--- src/rtl/mem_arb_pkg.sv ---
// mem_arb_pkg: shared FSM encoding, requester IDs and counter width for mem_arbiter
package mem_arb_pkg;
   typedef enum logic [1:0] {
      ST_IDLE  = 2'd0,
      ST_ISSUE = 2'd1,
      ST_WAIT  = 2'd2
   } state_t;
   localparam logic REQ_I = 1'b0;
   localparam logic REQ_D = 1'b1;
   localparam int   CNT_W = 3;
endpackage

--- src/rtl/mem_arbiter_if.sv ---
// mem_arbiter_if: fetch, data and memory-side signals of the arbiter
//   slave  : arbiter view (requests and mem_rdata in, handshakes and memory strobes out)
//   master : requester/memory view (the opposite directions)
interface mem_arbiter_if #(
   parameter int ADDR_W = 32,
   parameter int DATA_W = 32
);
   logic              i_req;
   logic [ADDR_W-1:0] i_addr;
   logic              i_ready;
   logic              i_rvalid;
   logic [DATA_W-1:0] i_rdata;
   logic              d_req;
   logic              d_we;
   logic [ADDR_W-1:0] d_addr;
   logic [DATA_W-1:0] d_wdata;
   logic              d_ready;
   logic              d_done;
   logic [DATA_W-1:0] d_rdata;
   logic              mem_en;
   logic              mem_we;
   logic [ADDR_W-1:0] mem_addr;
   logic [DATA_W-1:0] mem_wdata;
   logic [DATA_W-1:0] mem_rdata;
   modport slave (
      input  i_req, i_addr, d_req, d_we, d_addr, d_wdata, mem_rdata,
      output i_ready, i_rvalid, i_rdata, d_ready, d_done, d_rdata,
             mem_en, mem_we, mem_addr, mem_wdata
   );
   modport master (
      output i_req, i_addr, d_req, d_we, d_addr, d_wdata, mem_rdata,
      input  i_ready, i_rvalid, i_rdata, d_ready, d_done, d_rdata,
             mem_en, mem_we, mem_addr, mem_wdata
   );
endinterface

--- src/rtl/rr_arb2.sv ---
// rr_arb2: two-input round-robin picker with a one-bit last-winner pointer
//   clk, reset       : clock, async active-high reset (last resets to REQ_I)
//   i_req_i, i_req_d : fetch / data requests
//   i_upd            : record the current winner as last
//   o_gnt            : one-hot grant, bit REQ_I = fetch, bit REQ_D = data
//   o_last           : last winner
module rr_arb2
   import mem_arb_pkg::*;
(
   input  logic       clk,
   input  logic       reset,
   input  logic       i_req_i,
   input  logic       i_req_d,
   input  logic       i_upd,
   output logic [1:0] o_gnt,
   output logic       o_last
);
   logic r_last;
   logic w_gnt_d;
   // on a tie the requester that did not win last time gets the grant
   assign w_gnt_d = i_req_d & (~i_req_i | (r_last == REQ_I));
   assign o_gnt   = {w_gnt_d, i_req_i & ~w_gnt_d};
   assign o_last  = r_last;
   always_ff @(posedge clk or posedge reset)
      if (reset)
         r_last <= REQ_I;
      else if (i_upd && |o_gnt)
         r_last <= w_gnt_d ? REQ_D : REQ_I;
endmodule

--- src/rtl/mem_arbiter.sv ---
// mem_arbiter: shares one single-port synchronous memory between fetch and data requesters
//   clk, reset : clock, async active-high reset
//   bus        : mem_arbiter_if.slave carrying fetch, data and memory signals
//   MEM_LAT    : cycles from mem_en to valid mem_rdata (1..7)
module mem_arbiter
   import mem_arb_pkg::*;
#(
   parameter int ADDR_W  = 32,
   parameter int DATA_W  = 32,
   parameter int MEM_LAT = 1
) (
   input logic           clk,
   input logic           reset,
   mem_arbiter_if.slave  bus
);
   state_t            r_state;
   logic [CNT_W-1:0]  r_cnt;
   logic [ADDR_W-1:0] r_addr;
   logic [DATA_W-1:0] r_wdata;
   logic              r_mem_en;
   logic              r_mem_we;
   logic              r_i_rvalid;
   logic              r_d_done;
   logic [1:0]        w_gnt;
   logic              w_owner;
   logic              w_idle;
   logic              w_accept;
   logic              w_fire;
   assign w_idle   = r_state == ST_IDLE;
   assign w_accept = w_idle & (bus.i_req | bus.d_req);
   // the round-robin pointer is updated on every acceptance, so it doubles as the owner
   rr_arb2 u_rr (
      .clk     (clk),
      .reset   (reset),
      .i_req_i (bus.i_req),
      .i_req_d (bus.d_req),
      .i_upd   (w_accept),
      .o_gnt   (w_gnt),
      .o_last  (w_owner)
   );
   // completion pulse is registered, so it is raised one cycle before the counter reaches 0
   assign w_fire = ((r_state == ST_ISSUE) && (MEM_LAT == 1)) ||
                   ((r_state == ST_WAIT) && (r_cnt == CNT_W'(1)));
   always_ff @(posedge clk or posedge reset)
      if (reset) begin
         r_state    <= ST_IDLE;
         r_cnt      <= '0;
         r_addr     <= '0;
         r_wdata    <= '0;
         r_mem_en   <= 1'b0;
         r_mem_we   <= 1'b0;
         r_i_rvalid <= 1'b0;
         r_d_done   <= 1'b0;
      end else begin
         r_mem_en   <= 1'b0;
         r_mem_we   <= 1'b0;
         r_i_rvalid <= w_fire & (w_owner == REQ_I);
         r_d_done   <= w_fire & (w_owner == REQ_D);
         case (r_state)
            ST_IDLE:
               if (w_accept) begin
                  r_addr   <= w_gnt[REQ_D] ? bus.d_addr : bus.i_addr;
                  r_wdata  <= w_gnt[REQ_D] ? bus.d_wdata : '0;
                  r_mem_en <= 1'b1;
                  r_mem_we <= w_gnt[REQ_D] & bus.d_we;
                  r_state  <= ST_ISSUE;
               end
            ST_ISSUE: begin
               r_cnt   <= CNT_W'(MEM_LAT - 1);
               r_state <= ST_WAIT;
            end
            ST_WAIT:
               if (r_cnt == '0)
                  r_state <= ST_IDLE;
               else
                  r_cnt <= r_cnt - 1'b1;
            default: r_state <= ST_IDLE;
         endcase
      end
   assign bus.i_ready   = w_idle & w_gnt[REQ_I];
   assign bus.d_ready   = w_idle & w_gnt[REQ_D];
   assign bus.i_rvalid  = r_i_rvalid;
   assign bus.d_done    = r_d_done;
   assign bus.i_rdata   = bus.mem_rdata;
   assign bus.d_rdata   = bus.mem_rdata;
   assign bus.mem_en    = r_mem_en;
   assign bus.mem_we    = r_mem_we;
   assign bus.mem_addr  = r_addr;
   assign bus.mem_wdata = r_wdata;
endmodule

--- src/flat_wrapper.sv ---
// flat-port wrapper written by rule: the top's interface ports become plain ports
module mem_arbiter_flat import mem_arb_pkg::*;
#(
   parameter int ADDR_W  = 32,
   parameter int DATA_W  = 32,
   parameter int MEM_LAT = 1
)
  (clk, reset, bus_i_req, bus_i_addr, bus_d_req, bus_d_we, bus_d_addr, bus_d_wdata, bus_mem_rdata, bus_i_ready, bus_i_rvalid, bus_i_rdata, bus_d_ready, bus_d_done, bus_d_rdata, bus_mem_en, bus_mem_we, bus_mem_addr, bus_mem_wdata);
  mem_arbiter_if #(.ADDR_W(ADDR_W), .DATA_W(DATA_W)) bus_i ();
  input logic clk;
  input logic reset;
  input wire logic [$bits(bus_i.i_req)-1:0] bus_i_req;
  input wire logic [$bits(bus_i.i_addr)-1:0] bus_i_addr;
  input wire logic [$bits(bus_i.d_req)-1:0] bus_d_req;
  input wire logic [$bits(bus_i.d_we)-1:0] bus_d_we;
  input wire logic [$bits(bus_i.d_addr)-1:0] bus_d_addr;
  input wire logic [$bits(bus_i.d_wdata)-1:0] bus_d_wdata;
  input wire logic [$bits(bus_i.mem_rdata)-1:0] bus_mem_rdata;
  output wire logic [$bits(bus_i.i_ready)-1:0] bus_i_ready;
  output wire logic [$bits(bus_i.i_rvalid)-1:0] bus_i_rvalid;
  output wire logic [$bits(bus_i.i_rdata)-1:0] bus_i_rdata;
  output wire logic [$bits(bus_i.d_ready)-1:0] bus_d_ready;
  output wire logic [$bits(bus_i.d_done)-1:0] bus_d_done;
  output wire logic [$bits(bus_i.d_rdata)-1:0] bus_d_rdata;
  output wire logic [$bits(bus_i.mem_en)-1:0] bus_mem_en;
  output wire logic [$bits(bus_i.mem_we)-1:0] bus_mem_we;
  output wire logic [$bits(bus_i.mem_addr)-1:0] bus_mem_addr;
  output wire logic [$bits(bus_i.mem_wdata)-1:0] bus_mem_wdata;
  assign bus_i.i_req = bus_i_req;
  assign bus_i.i_addr = bus_i_addr;
  assign bus_i.d_req = bus_d_req;
  assign bus_i.d_we = bus_d_we;
  assign bus_i.d_addr = bus_d_addr;
  assign bus_i.d_wdata = bus_d_wdata;
  assign bus_i.mem_rdata = bus_mem_rdata;
  assign bus_i_ready = bus_i.i_ready;
  assign bus_i_rvalid = bus_i.i_rvalid;
  assign bus_i_rdata = bus_i.i_rdata;
  assign bus_d_ready = bus_i.d_ready;
  assign bus_d_done = bus_i.d_done;
  assign bus_d_rdata = bus_i.d_rdata;
  assign bus_mem_en = bus_i.mem_en;
  assign bus_mem_we = bus_i.mem_we;
  assign bus_mem_addr = bus_i.mem_addr;
  assign bus_mem_wdata = bus_i.mem_wdata;
  mem_arbiter #(.ADDR_W(ADDR_W), .DATA_W(DATA_W), .MEM_LAT(MEM_LAT)) u_core (.clk(clk), .reset(reset), .bus(bus_i));
endmodule
--- config.mk ---
export PLATFORM = ihp-sg13g2
export DESIGN_NAME = mem_arbiter_flat
export DESIGN_NICKNAME = d
export VERILOG_FILES = /design/src/rtl/mem_arb_pkg.sv /design/src/rtl/mem_arbiter_if.sv /design/src/rtl/rr_arb2.sv /design/src/rtl/mem_arbiter.sv /design/src/flat_wrapper.sv
export SDC_FILE = /design/constraint.sdc
export NUM_CORES = 1
export LEC_CHECK = 0
export ABC_CLOCK_PERIOD_IN_PS = 1900
export BUFFER_PORTS_ARGS = -buffer_cell sg13g2_buf_2
export CAP_MARGIN = 10
export CELL_PAD_IN_SITES_DETAIL_PLACEMENT = 0
export CELL_PAD_IN_SITES_GLOBAL_PLACEMENT = 1
export CORE_MARGIN = 35
export CORE_UTILIZATION = 30
export CTS_CLUSTER_SIZE = 4
export DETAILED_ROUTE_END_ITERATION = 7
export PLACE_DENSITY_LB_ADDON = 0.15
export SYNTH_ARGS = -nofsm -noshare
export SYNTH_HDL_FRONTEND = slang
export SYNTH_HIERARCHICAL = 1
export SYNTH_SLANG_ARGS = --single-unit
--- constraint.sdc ---
create_clock -name clk -period 1.9 [get_ports clk]
set_clock_uncertainty 0.2 [all_clocks]
set_input_delay 0.38 -clock clk [delete_from_list [all_inputs] [get_ports clk]]
set_output_delay 0.38 -clock clk [all_outputs]
set_load 0.02 [all_outputs]
==> results of run 1 <==
==> state kept, by name, indices dropped and copies added, names as in the netlist <==
name	cells
u_core/bus.mem_en	1
u_core/bus.d_done	1
u_core/bus.mem_wdata	32
u_core/u_rr/o_last	1
u_core/bus.mem_we	1
u_core/r_state	2
u_core/bus.mem_addr	32
u_core/bus.i_rvalid	1
u_core/r_cnt	3
==> layout make-up <==
class | count | area share, %
clock buffers | 17 | 8.66
clock inverters | 6 | 0.377
inverters | 5 | 0.336
repair buffers | 209 | 21.6
multi-input cells | 161 | 27.1
flip-flops and latches | 74 | 41.9
==> metal layers <==
metal   up-vias  wire, um  track usage, %
Metal1     1374         -               -
Metal2     1170      8490            10.8
Metal3       44      9070            8.93
Metal4        2       142           0.205
Metal5        -         3               0
==> cells in the mapped netlist (all sizes together) <==
master | count | area [um^2]
inv | 5 | 27.2
a21oi | 5 | 45.4
mux2 | 97 | 1760
nand3 | 5 | 45.4
dfrbpq | 74 | 3630
o21ai | 2 | 18.1
buf | 79 | 662
nor2b | 4 | 39.9
nand2b | 4 | 36.3
nor3 | 1 | 9.07
and2 | 36 | 327
nand2 | 1 | 7.26
nor2 | 4 | 32.7
nand3b | 1 | 12.7
and3 | 1 | 12.7
==> worst paths after layout <==
| path | from | endpoint | slack (ns) | depth (start not counted) |
|---|---|---|---|---|
| worst max-delay path | u_core/u_rr/o_last | bus_d_ready | 0.44 | 3 |
| worst min-delay path | bus_d_we | u_core/bus.mem_we | 0.05 | 2 |
| worst max register to register | u_core/u_rr/o_last | u_core/bus.mem_wdata[6] | 0.47 | 7 |
| worst min register to register | u_core/r_cnt[2] | u_core/r_cnt[2] | 0.09 | 2 |
| max in group asynchronous | reset | u_core/bus.mem_wdata[25] | 0.88 | 4 |
| min in group asynchronous | reset | u_core/u_rr/o_last | 0.10 | 2 |
==> cell families after synthesis <==
family / after synthesis
simple gates: 57
mux: 97
buf+inv: 84
compound gates: 7
flops: 74
==> power by group through the flow <==
stage	Sequential, mW	Clock, mW	Combinational [mW]
after global routing	3.44	1.91	2.48
after detailed placement	3.38	0	2.36
after floorplan	3.73	0	1.18
final	3.36	1.80	2.27
after CTS	3.38	1.84	2.35
after global placement	3.38	0	2.35
==> metrics.txt, run 1 <==
# TYPE chip_impl_metric gauge
chip_impl_metric{name="synth.yosys.warnings",unit=""} 5
chip_impl_metric{name="area_of_the_core_region",unit="mm^2"} 0.0214
chip_impl_metric{name="period_minus_slack",unit="ns"} 1.46
chip_impl_metric{name="placed_inst_area",unit="mm^2"} 0.00787
chip_impl_metric{name="taps",unit=""} 0
chip_impl_metric{name="cts_resized",unit=""} 0
chip_impl_info{name="hold_path.class",value="input pin to flip-flop"} 1
chip_impl_metric{name="port_buffers",unit=""} 170
chip_impl_metric{name="drv_fanout",unit=""} 1
chip_impl_metric{name="clock_sink_count",unit=""} 74
chip_impl_metric{name="drc",unit=""} 0
chip_impl_metric{name="cts.clk_slew.worst_paths",unit="ns"} 0.03
chip_impl_metric{name="die_w",unit="um"} 219
chip_impl_metric{name="worst_skew_pair.late_latency",unit="ns"} 0.29
chip_impl_info{name="timing_worst_setup_path_type",value="flip-flop to primary output"} 1
chip_impl_metric{name="final.fill_count",unit=""} 1339
chip_impl_info{name="critPathCaptureType",value="primary output"} 1
chip_impl_metric{name="synth_cells",unit=""} 319
chip_impl_metric{name="first_global_vias",unit=""} 3050
chip_impl_metric{name="final_hold_viol_count",unit=""} 0
chip_impl_metric{name="layout.cell_area.non_filler",unit="mm^2"} 0.00865
chip_impl_metric{name="pre_cts_ws",unit="ns"} 0.182
chip_impl_metric{name="setup_ws",unit="ns"} 0.443
chip_impl_metric{name="place_inst",unit=""} 449
chip_impl_metric{name="final.setup.tns",unit="ns"} 0
chip_impl_metric{name="cap_violations",unit=""} 0
chip_impl_metric{name="cp_slowest_stage_delay",unit="ns"} 0.21
chip_impl_info{name="cp_top_family",value="flip-flops"} 1
chip_impl_info{name="violations",value="max-fanout violations"} 1
chip_impl_metric{name="synth_fp_nets",unit=""} 452
chip_impl_metric{name="routedWlPerCell",unit="um"} 37.5
chip_impl_metric{name="internal_power",unit="mW"} 5.57
chip_impl_metric{name="share_of_the_cycle_needed_by_the_critical_path_after_routing",unit="%"} 76.7
chip_impl_metric{name="initial_core_util",unit="%"} 31.2
chip_impl_metric{name="routed-via-count",unit=""} 2590
chip_impl_metric{name="totalPowerFinal",unit="mW"} 7.44
chip_impl_metric{name="simple_gate_fraction_of_synth_area",unit="%"} 7.85
chip_impl_metric{name="power.share.clock",unit="%"} 24.2
chip_impl_metric{name="place_congestion",unit=""} 0.573
chip_impl_metric{name="mappedNetlistArea",unit="mm^2"} 0.00666
chip_impl_metric{name="slew_headroom",unit="%"} 90.4
chip_impl_metric{name="power.static_leakage",unit="nW"} 857
chip_impl_metric{name="maximum_clock_frequency",unit="MHz"} 687
chip_impl_info{name="rsz0062_at_grt",value="no"} 1
chip_impl_info{name="final_common_cell",value="sg13g2_buf_2"} 1
chip_impl_metric{name="postCtsHoldBufs",unit=""} 0
chip_impl_metric{name="finish.net_count",unit=""} 601
chip_impl_metric{name="post-dp-hpwl",unit="um"} 15000
chip_impl_metric{name="synth.yosys.seq_area_share",unit="%"} 54.4
chip_impl_metric{name="cts_setup_buffers",unit=""} 0
chip_impl_metric{name="yosys_register_bits",unit=""} 74
chip_impl_metric{name="drtAntennaViolNets",unit=""} 0
chip_impl_metric{name="final.hold.worst_slack",unit="ns"} 0.0479
chip_impl_metric{name="post_synth_mux_area_share",unit="%"} 26.4
chip_impl_metric{name="synth_compound_area_share",unit="%"} 0.953
chip_impl_metric{name="vdd.ir_drop.worst",unit="V"} 0.0111
chip_impl_info{name="timing.critical_path.cells",value="a21oi_1 > and2_1 > buf_2"} 1
chip_impl_info{name="cts_tree",value="built"} 1
chip_impl_metric{name="detail_route.first_pass.iterations",unit=""} 2
chip_impl_metric{name="totalWireLength",unit="um"} 17700
chip_impl_metric{name="finalNonFillerCells",unit=""} 472
chip_impl_metric{name="setup_violations",unit=""} 0
chip_impl_metric{name="critical_path_required",unit="ns"} 1.32
chip_impl_metric{name="htree_levels",unit=""} 4
chip_impl_metric{name="tritoncts.num_buffers",unit=""} 17
chip_impl_metric{name="power.share.switching",unit="%"} 25.1
chip_impl_info{name="run_status",value="finished with violations"} 1
chip_impl_metric{name="buffers_inverters_on_critical_path",unit=""} 1
chip_impl_metric{name="chipHeight",unit="um"} 219
chip_impl_metric{name="layout.area.seq",unit="mm^2"} 0.00363
chip_impl_info{name="synth_comb_area_leader",value="multiplexers"} 1
chip_impl_info{name="setup.worst_path.start_class",value="flip-flop"} 1
chip_impl_metric{name="dieArea",unit="mm^2"} 0.0480
chip_impl_metric{name="worst-endpoint-arrival",unit="ns"} 0.88
chip_impl_metric{name="drt_iter0_drc",unit=""} 80
chip_impl_metric{name="synth_cell_type_count",unit=""} 19
chip_impl_metric{name="ios",unit=""} 267
chip_impl_metric{name="maximum_number_of_pins_on_one_net_before_global_route_repair",unit=""} 17
chip_impl_metric{name="final_max_slew_viol_count",unit=""} 0
chip_impl_metric{name="tightestPinTransition",unit="ns"} 0.240
chip_impl_metric{name="final_util",unit="%"} 40.5
chip_impl_metric{name="grt_first_pass_wirelength",unit="um"} 25100
chip_impl_metric{name="grt-ovfl-total",unit=""} 0
chip_impl_info{name="critPathSlowestCell",value="sg13g2_dfrbpq_1"} 1
chip_impl_metric{name="grt_antenna_before_repair",unit=""} 0
chip_impl_metric{name="routed_via_density",unit=""} 5.49
chip_impl_metric{name="fp-row-count",unit=""} 38
chip_impl_metric{name="synthesized_area_fraction_occupied_by_xor_and_xnor_cells",unit="%"} 0
chip_impl_metric{name="multi_input_comb_area",unit="mm^2"} 0.00235
chip_impl_metric{name="combinational_group_share_of_total_power",unit="%"} 30.6
chip_impl_info{name="clock_tree.root_cell",value="sg13g2_buf_8"} 1
chip_impl_metric{name="area.growth.synth_to_final",unit="%"} 29.9
chip_impl_metric{name="synth_area_per_cell",unit="um^2"} 20.9
chip_impl_metric{name="global_route.usage.total",unit="%"} 4.94
chip_impl_metric{name="power_switching",unit="mW"} 1.86
chip_impl_metric{name="antenna_cells_inserted",unit=""} 0
chip_impl_metric{name="power.density",unit="mW/mm^2"} 860
chip_impl_info{name="layout.cells.most_common_list",value="177 x sg13g2_buf_2, 97 x sg13g2_mux2_1, 74 x sg13g2_dfrbpq_1"} 1
chip_impl_metric{name="drive_above_1_share",unit="%"} 42.2
chip_impl_metric{name="power_frac_seq",unit="%"} 45.2
chip_impl_metric{name="cts-root-to-sink-buffers",unit=""} 2
chip_impl_metric{name="path_max_fanout",unit=""} 6
Note: power is estimated with default switching activity, not from simulation.
==> run 2, diff against run 1 <==
--- a/config.mk
+++ b/config.mk
@@ -5,13 +5,14 @@
 export SDC_FILE = /design/constraint.sdc
 export NUM_CORES = 1
 export LEC_CHECK = 0
-export ABC_CLOCK_PERIOD_IN_PS = 1900
+export ABC_AREA = 1
+export ABC_CLOCK_PERIOD_IN_PS = 1300
 export BUFFER_PORTS_ARGS = -buffer_cell sg13g2_buf_2
 export CAP_MARGIN = 10
 export CELL_PAD_IN_SITES_DETAIL_PLACEMENT = 0
 export CELL_PAD_IN_SITES_GLOBAL_PLACEMENT = 1
 export CORE_MARGIN = 35
-export CORE_UTILIZATION = 30
+export CORE_UTILIZATION = 29
 export CTS_CLUSTER_SIZE = 4
 export DETAILED_ROUTE_END_ITERATION = 7
 export PLACE_DENSITY_LB_ADDON = 0.15
==> constraint.sdc (replaced) <==
create_clock -name clk -period 1.3 [get_ports clk]
set_clock_uncertainty 0.2 [all_clocks]
set_input_delay 0.26 -clock clk [delete_from_list [all_inputs] [get_ports clk]]
set_output_delay 0.26 -clock clk [all_outputs]
set_load 0.02 [all_outputs]
==> run 2 against run 1 <==
- the run still ends with max-fanout violations unresolved
- worst hold slack worse by 0.034 ns
- utilization up 4.1 points
- routed wire length up 8.9%
- die area up 3.0%
- clock power up 46%
- critical endpoint is now bus_i_ready
- largest cell class unchanged
==> metrics.txt, run 2 <==
# TYPE chip_impl_metric gauge
chip_impl_info{name="clock_tree.root_cell",value="sg13g2_buf_8"} 1
chip_impl_metric{name="place_inst",unit=""} 579
chip_impl_metric{name="place_congestion",unit=""} 0.540
chip_impl_metric{name="finalNonFillerCells",unit=""} 664
chip_impl_metric{name="mappedNetlistArea",unit="mm^2"} 0.00673
chip_impl_metric{name="internal_power",unit="mW"} 7.83
chip_impl_metric{name="route.metal3.wl",unit="um"} 7960
chip_impl_info{name="run_status",value="finished with violations"} 1
chip_impl_metric{name="synth_cell_type_count",unit=""} 20
chip_impl_metric{name="power.share.clock",unit="%"} 24.3
chip_impl_metric{name="power.static_leakage",unit="nW"} 862
chip_impl_metric{name="grt_antenna_before_repair",unit=""} 0
chip_impl_metric{name="routed_via_density",unit=""} 5.06
chip_impl_metric{name="synth.yosys.warnings",unit=""} 5
chip_impl_metric{name="fp-row-count",unit=""} 39
chip_impl_metric{name="layout.area.seq",unit="mm^2"} 0.00363
chip_impl_info{name="post-synth-top-area-cell",value="sg13g2_dfrbpq_1"} 1
chip_impl_metric{name="slew_headroom",unit="%"} 90.7
chip_impl_metric{name="worst_skew_pair.late_latency",unit="ns"} 0.29
chip_impl_info{name="rsz0062_at_grt",value="yes"} 1
chip_impl_metric{name="yosys_register_bits",unit=""} 74
chip_impl_metric{name="totalWireLength",unit="um"} 19300
chip_impl_metric{name="setup_violations",unit=""} 0
chip_impl_metric{name="tightestPinTransition",unit="ns"} 0.234
chip_impl_metric{name="taps",unit=""} 0
chip_impl_metric{name="combinational_group_share_of_total_power",unit="%"} 31.2
chip_impl_metric{name="grt-ovfl-total",unit=""} 0
chip_impl_metric{name="layout.cell_area.non_filler",unit="mm^2"} 0.0100
chip_impl_metric{name="vdd.ir_drop.worst",unit="V"} 0.0153
chip_impl_metric{name="ios",unit=""} 267
chip_impl_metric{name="die_w",unit="um"} 222
chip_impl_metric{name="clock_sink_count",unit=""} 74
chip_impl_metric{name="dieArea",unit="mm^2"} 0.0494
chip_impl_metric{name="synth_area_per_cell",unit="um^2"} 15.6
chip_impl_metric{name="critical_path_required",unit="ns"} 0.84
chip_impl_info{name="synth.top_cells.by_area",value="sg13g2_dfrbpq_1 54%, sg13g2_o21ai_1 8.6%, sg13g2_buf_1 7.0%"} 1
chip_impl_metric{name="antenna_cells_inserted",unit=""} 0
chip_impl_info{name="hold_path.class",value="input pin to flip-flop"} 1
chip_impl_metric{name="first_global_vias",unit=""} 3625
chip_impl_metric{name="worst-endpoint-arrival",unit="ns"} 0.81
chip_impl_metric{name="final.hold.worst_slack",unit="ns"} 0.0136
chip_impl_info{name="timing_worst_setup_path_type",value="flip-flop to primary output"} 1
chip_impl_info{name="synthTopCellsByCount",value="74 x sg13g2_dfrbpq_1, 65 x sg13g2_buf_1, 64 x sg13g2_o21ai_1"} 1
chip_impl_info{name="layout.cells.most_common_list",value="185 x sg13g2_buf_2, 73 x sg13g2_dfrbpq_1, 64 x sg13g2_o21ai_1"} 1
chip_impl_info{name="final_common_cell",value="sg13g2_buf_2"} 1
chip_impl_metric{name="share_of_the_cycle_needed_by_the_critical_path_after_routing",unit="%"} 97.4
chip_impl_metric{name="finish.net_count",unit=""} 793
chip_impl_info{name="timing.critical_path.cells",value="inv_4 > a21oi_2 > nor2b_1 > buf_2"} 1
chip_impl_metric{name="initial_core_util",unit="%"} 30.0
chip_impl_metric{name="grt_first_pass_wirelength",unit="um"} 27300
chip_impl_metric{name="synth.yosys.seq_area_share",unit="%"} 53.9
chip_impl_metric{name="power.share.switching",unit="%"} 27.8
chip_impl_metric{name="area_of_the_core_region",unit="mm^2"} 0.0224
chip_impl_metric{name="routed-via-count",unit=""} 3363
chip_impl_metric{name="drt-metal2-wl",unit="um"} 10800
chip_impl_metric{name="area.growth.synth_to_final",unit="%"} 48.7
chip_impl_metric{name="drt_iter0_drc",unit=""} 72
chip_impl_metric{name="synth_fp_nets",unit=""} 564
chip_impl_metric{name="routedWlPerCell",unit="um"} 29.0
chip_impl_metric{name="detail_route.first_pass.iterations",unit=""} 4
chip_impl_metric{name="totalPowerFinal",unit="mW"} 10.8
chip_impl_metric{name="port_buffers",unit=""} 170
chip_impl_metric{name="cp_slowest_stage_delay",unit="ns"} 0.21
chip_impl_metric{name="final_hold_viol_count",unit=""} 0
chip_impl_metric{name="htree_levels",unit=""} 4
chip_impl_metric{name="pre_cts_ws",unit="ns"} -0.0222
chip_impl_metric{name="chipHeight",unit="um"} 222
chip_impl_metric{name="multi_input_comb_area",unit="mm^2"} 0.00204
chip_impl_metric{name="cts-root-to-sink-buffers",unit=""} 2
chip_impl_metric{name="drive_above_1_share",unit="%"} 38.6
chip_impl_metric{name="final.fill_count",unit=""} 1364
chip_impl_info{name="critPathCaptureType",value="primary output"} 1
chip_impl_info{name="critPathSlowestCell",value="sg13g2_dfrbpq_2"} 1
chip_impl_info{name="setup.worst_path.start_class",value="flip-flop"} 1
chip_impl_metric{name="path_max_fanout",unit=""} 3
chip_impl_metric{name="cap_violations",unit=""} 0
chip_impl_metric{name="tritoncts.num_buffers",unit=""} 17
chip_impl_metric{name="dr_wl_metal4",unit="um"} 520
chip_impl_metric{name="setup_ws",unit="ns"} 0.0336
chip_impl_metric{name="global_route.usage.total",unit="%"} 5.15
chip_impl_metric{name="placed_inst_area",unit="mm^2"} 0.00821
chip_impl_metric{name="power.density",unit="mW/mm^2"} 1080
chip_impl_metric{name="final_max_slew_viol_count",unit=""} 0
chip_impl_metric{name="synth_top_area_share",unit="%"} 53.9
chip_impl_metric{name="period_minus_slack",unit="ns"} 1.27
chip_impl_metric{name="drc",unit=""} 0
chip_impl_info{name="synth-main-ff-cell",value="sg13g2_dfrbpq_1"} 1
chip_impl_metric{name="cts.clk_slew.worst_paths",unit="ns"} 0.03
chip_impl_metric{name="power_switching",unit="mW"} 3.01
chip_impl_info{name="cts_tree",value="built"} 1
chip_impl_metric{name="drv_fanout",unit=""} 1
chip_impl_metric{name="drtAntennaViolNets",unit=""} 0
chip_impl_metric{name="maximum_number_of_pins_on_one_net_before_global_route_repair",unit=""} 17
chip_impl_info{name="post-synth-top-count-cell",value="sg13g2_dfrbpq_1"} 1
chip_impl_metric{name="power_frac_seq",unit="%"} 44.5
chip_impl_metric{name="maximum_clock_frequency",unit="MHz"} 790
chip_impl_info{name="violations",value="max-fanout violations"} 1
chip_impl_metric{name="post-dp-hpwl",unit="um"} 16000
chip_impl_metric{name="synth_cells",unit=""} 431
run 2: kinds of logic (layout without fill, tap and decap cells):
logic type	count (synthesis)	count (layout)	synth area share, %
flops	74	74	53.9
buf+inv	131	364	16.0
simple gates	125	125	14.9
compound gates	101	101	15.2
run 2: final cells by class:
class / count / share of cell area [%]
sequential: 74 / 36.2
timing repair buffer: 296 / 32.9
multi-input combinational: 226 / 20.4
clock buffer: 17 / 7.49
inverter: 45 / 2.67
clock inverter: 6 / 0.326
run 2: timing repair:
| action | CTS | global route |
|---|---|---|
| setup endpoints to repair | 2 | 2 |
| endpoints found under the hold margin | 60 | 0 |
| pin swaps | 1 | 3 |
| hold buffers | 59 | 0 |
| setup buffers | 1 | 2 |
| resized for setup | 4 | 2 |
run 2: power groups by stage:
stage               Clock (mW)  Combinational [mW]  Sequential, mW
floorplan                    0                1.42            5.36
global placement             0                3.35            4.85
detailed placement           0                3.37            4.85
CTS                       2.69                3.49            4.84
global route              2.78                3.75            4.92
finish                    2.63                3.38            4.82
run 2: routing by layer:
layer / track usage (%) / up-vias / part of all wire, %
Metal1: - / 1820 / -
Metal4: 0.301 / 0 / 2.7
Metal5: 0 / - / 0
Metal2: 13.4 / 1475 / 56
Metal3: 7.56 / 68 / 41
run 2: final timing paths:
kind                                     from                        to  slack [ns]  cells past startpoint
min reg2reg                   u_core/r_cnt[2]           u_core/r_cnt[2]        0.08                      2
min                            bus_d_addr[12]   u_core/bus.mem_addr[12]        0.01                      3
min in group asynchronous               reset        u_core/u_rr/o_last        0.39                      3
max in group asynchronous               reset  u_core/bus.mem_wdata[15]        0.17                      5
max                        u_core/u_rr/o_last               bus_i_ready        0.03                      4
max reg2reg                u_core/u_rr/o_last   u_core/bus.mem_addr[23]        0.12                      8
run 2: critical path: cells and delay by family, from the launching register on:
family          cells  cell delay [ns]
flops               1             0.21
buf+inv             2             0.15
compound gates      1             0.05
simple gates        1             0.10
run 2: metrics by stage:
stage	util (%)	TNS, ns
after floorplan	-	0
after global placement	36.6	-0.0325
after detailed placement	36.6	-0.0222
after CTS	44.5	0
after global routing	44.6	-0.0550
final	44.6	0
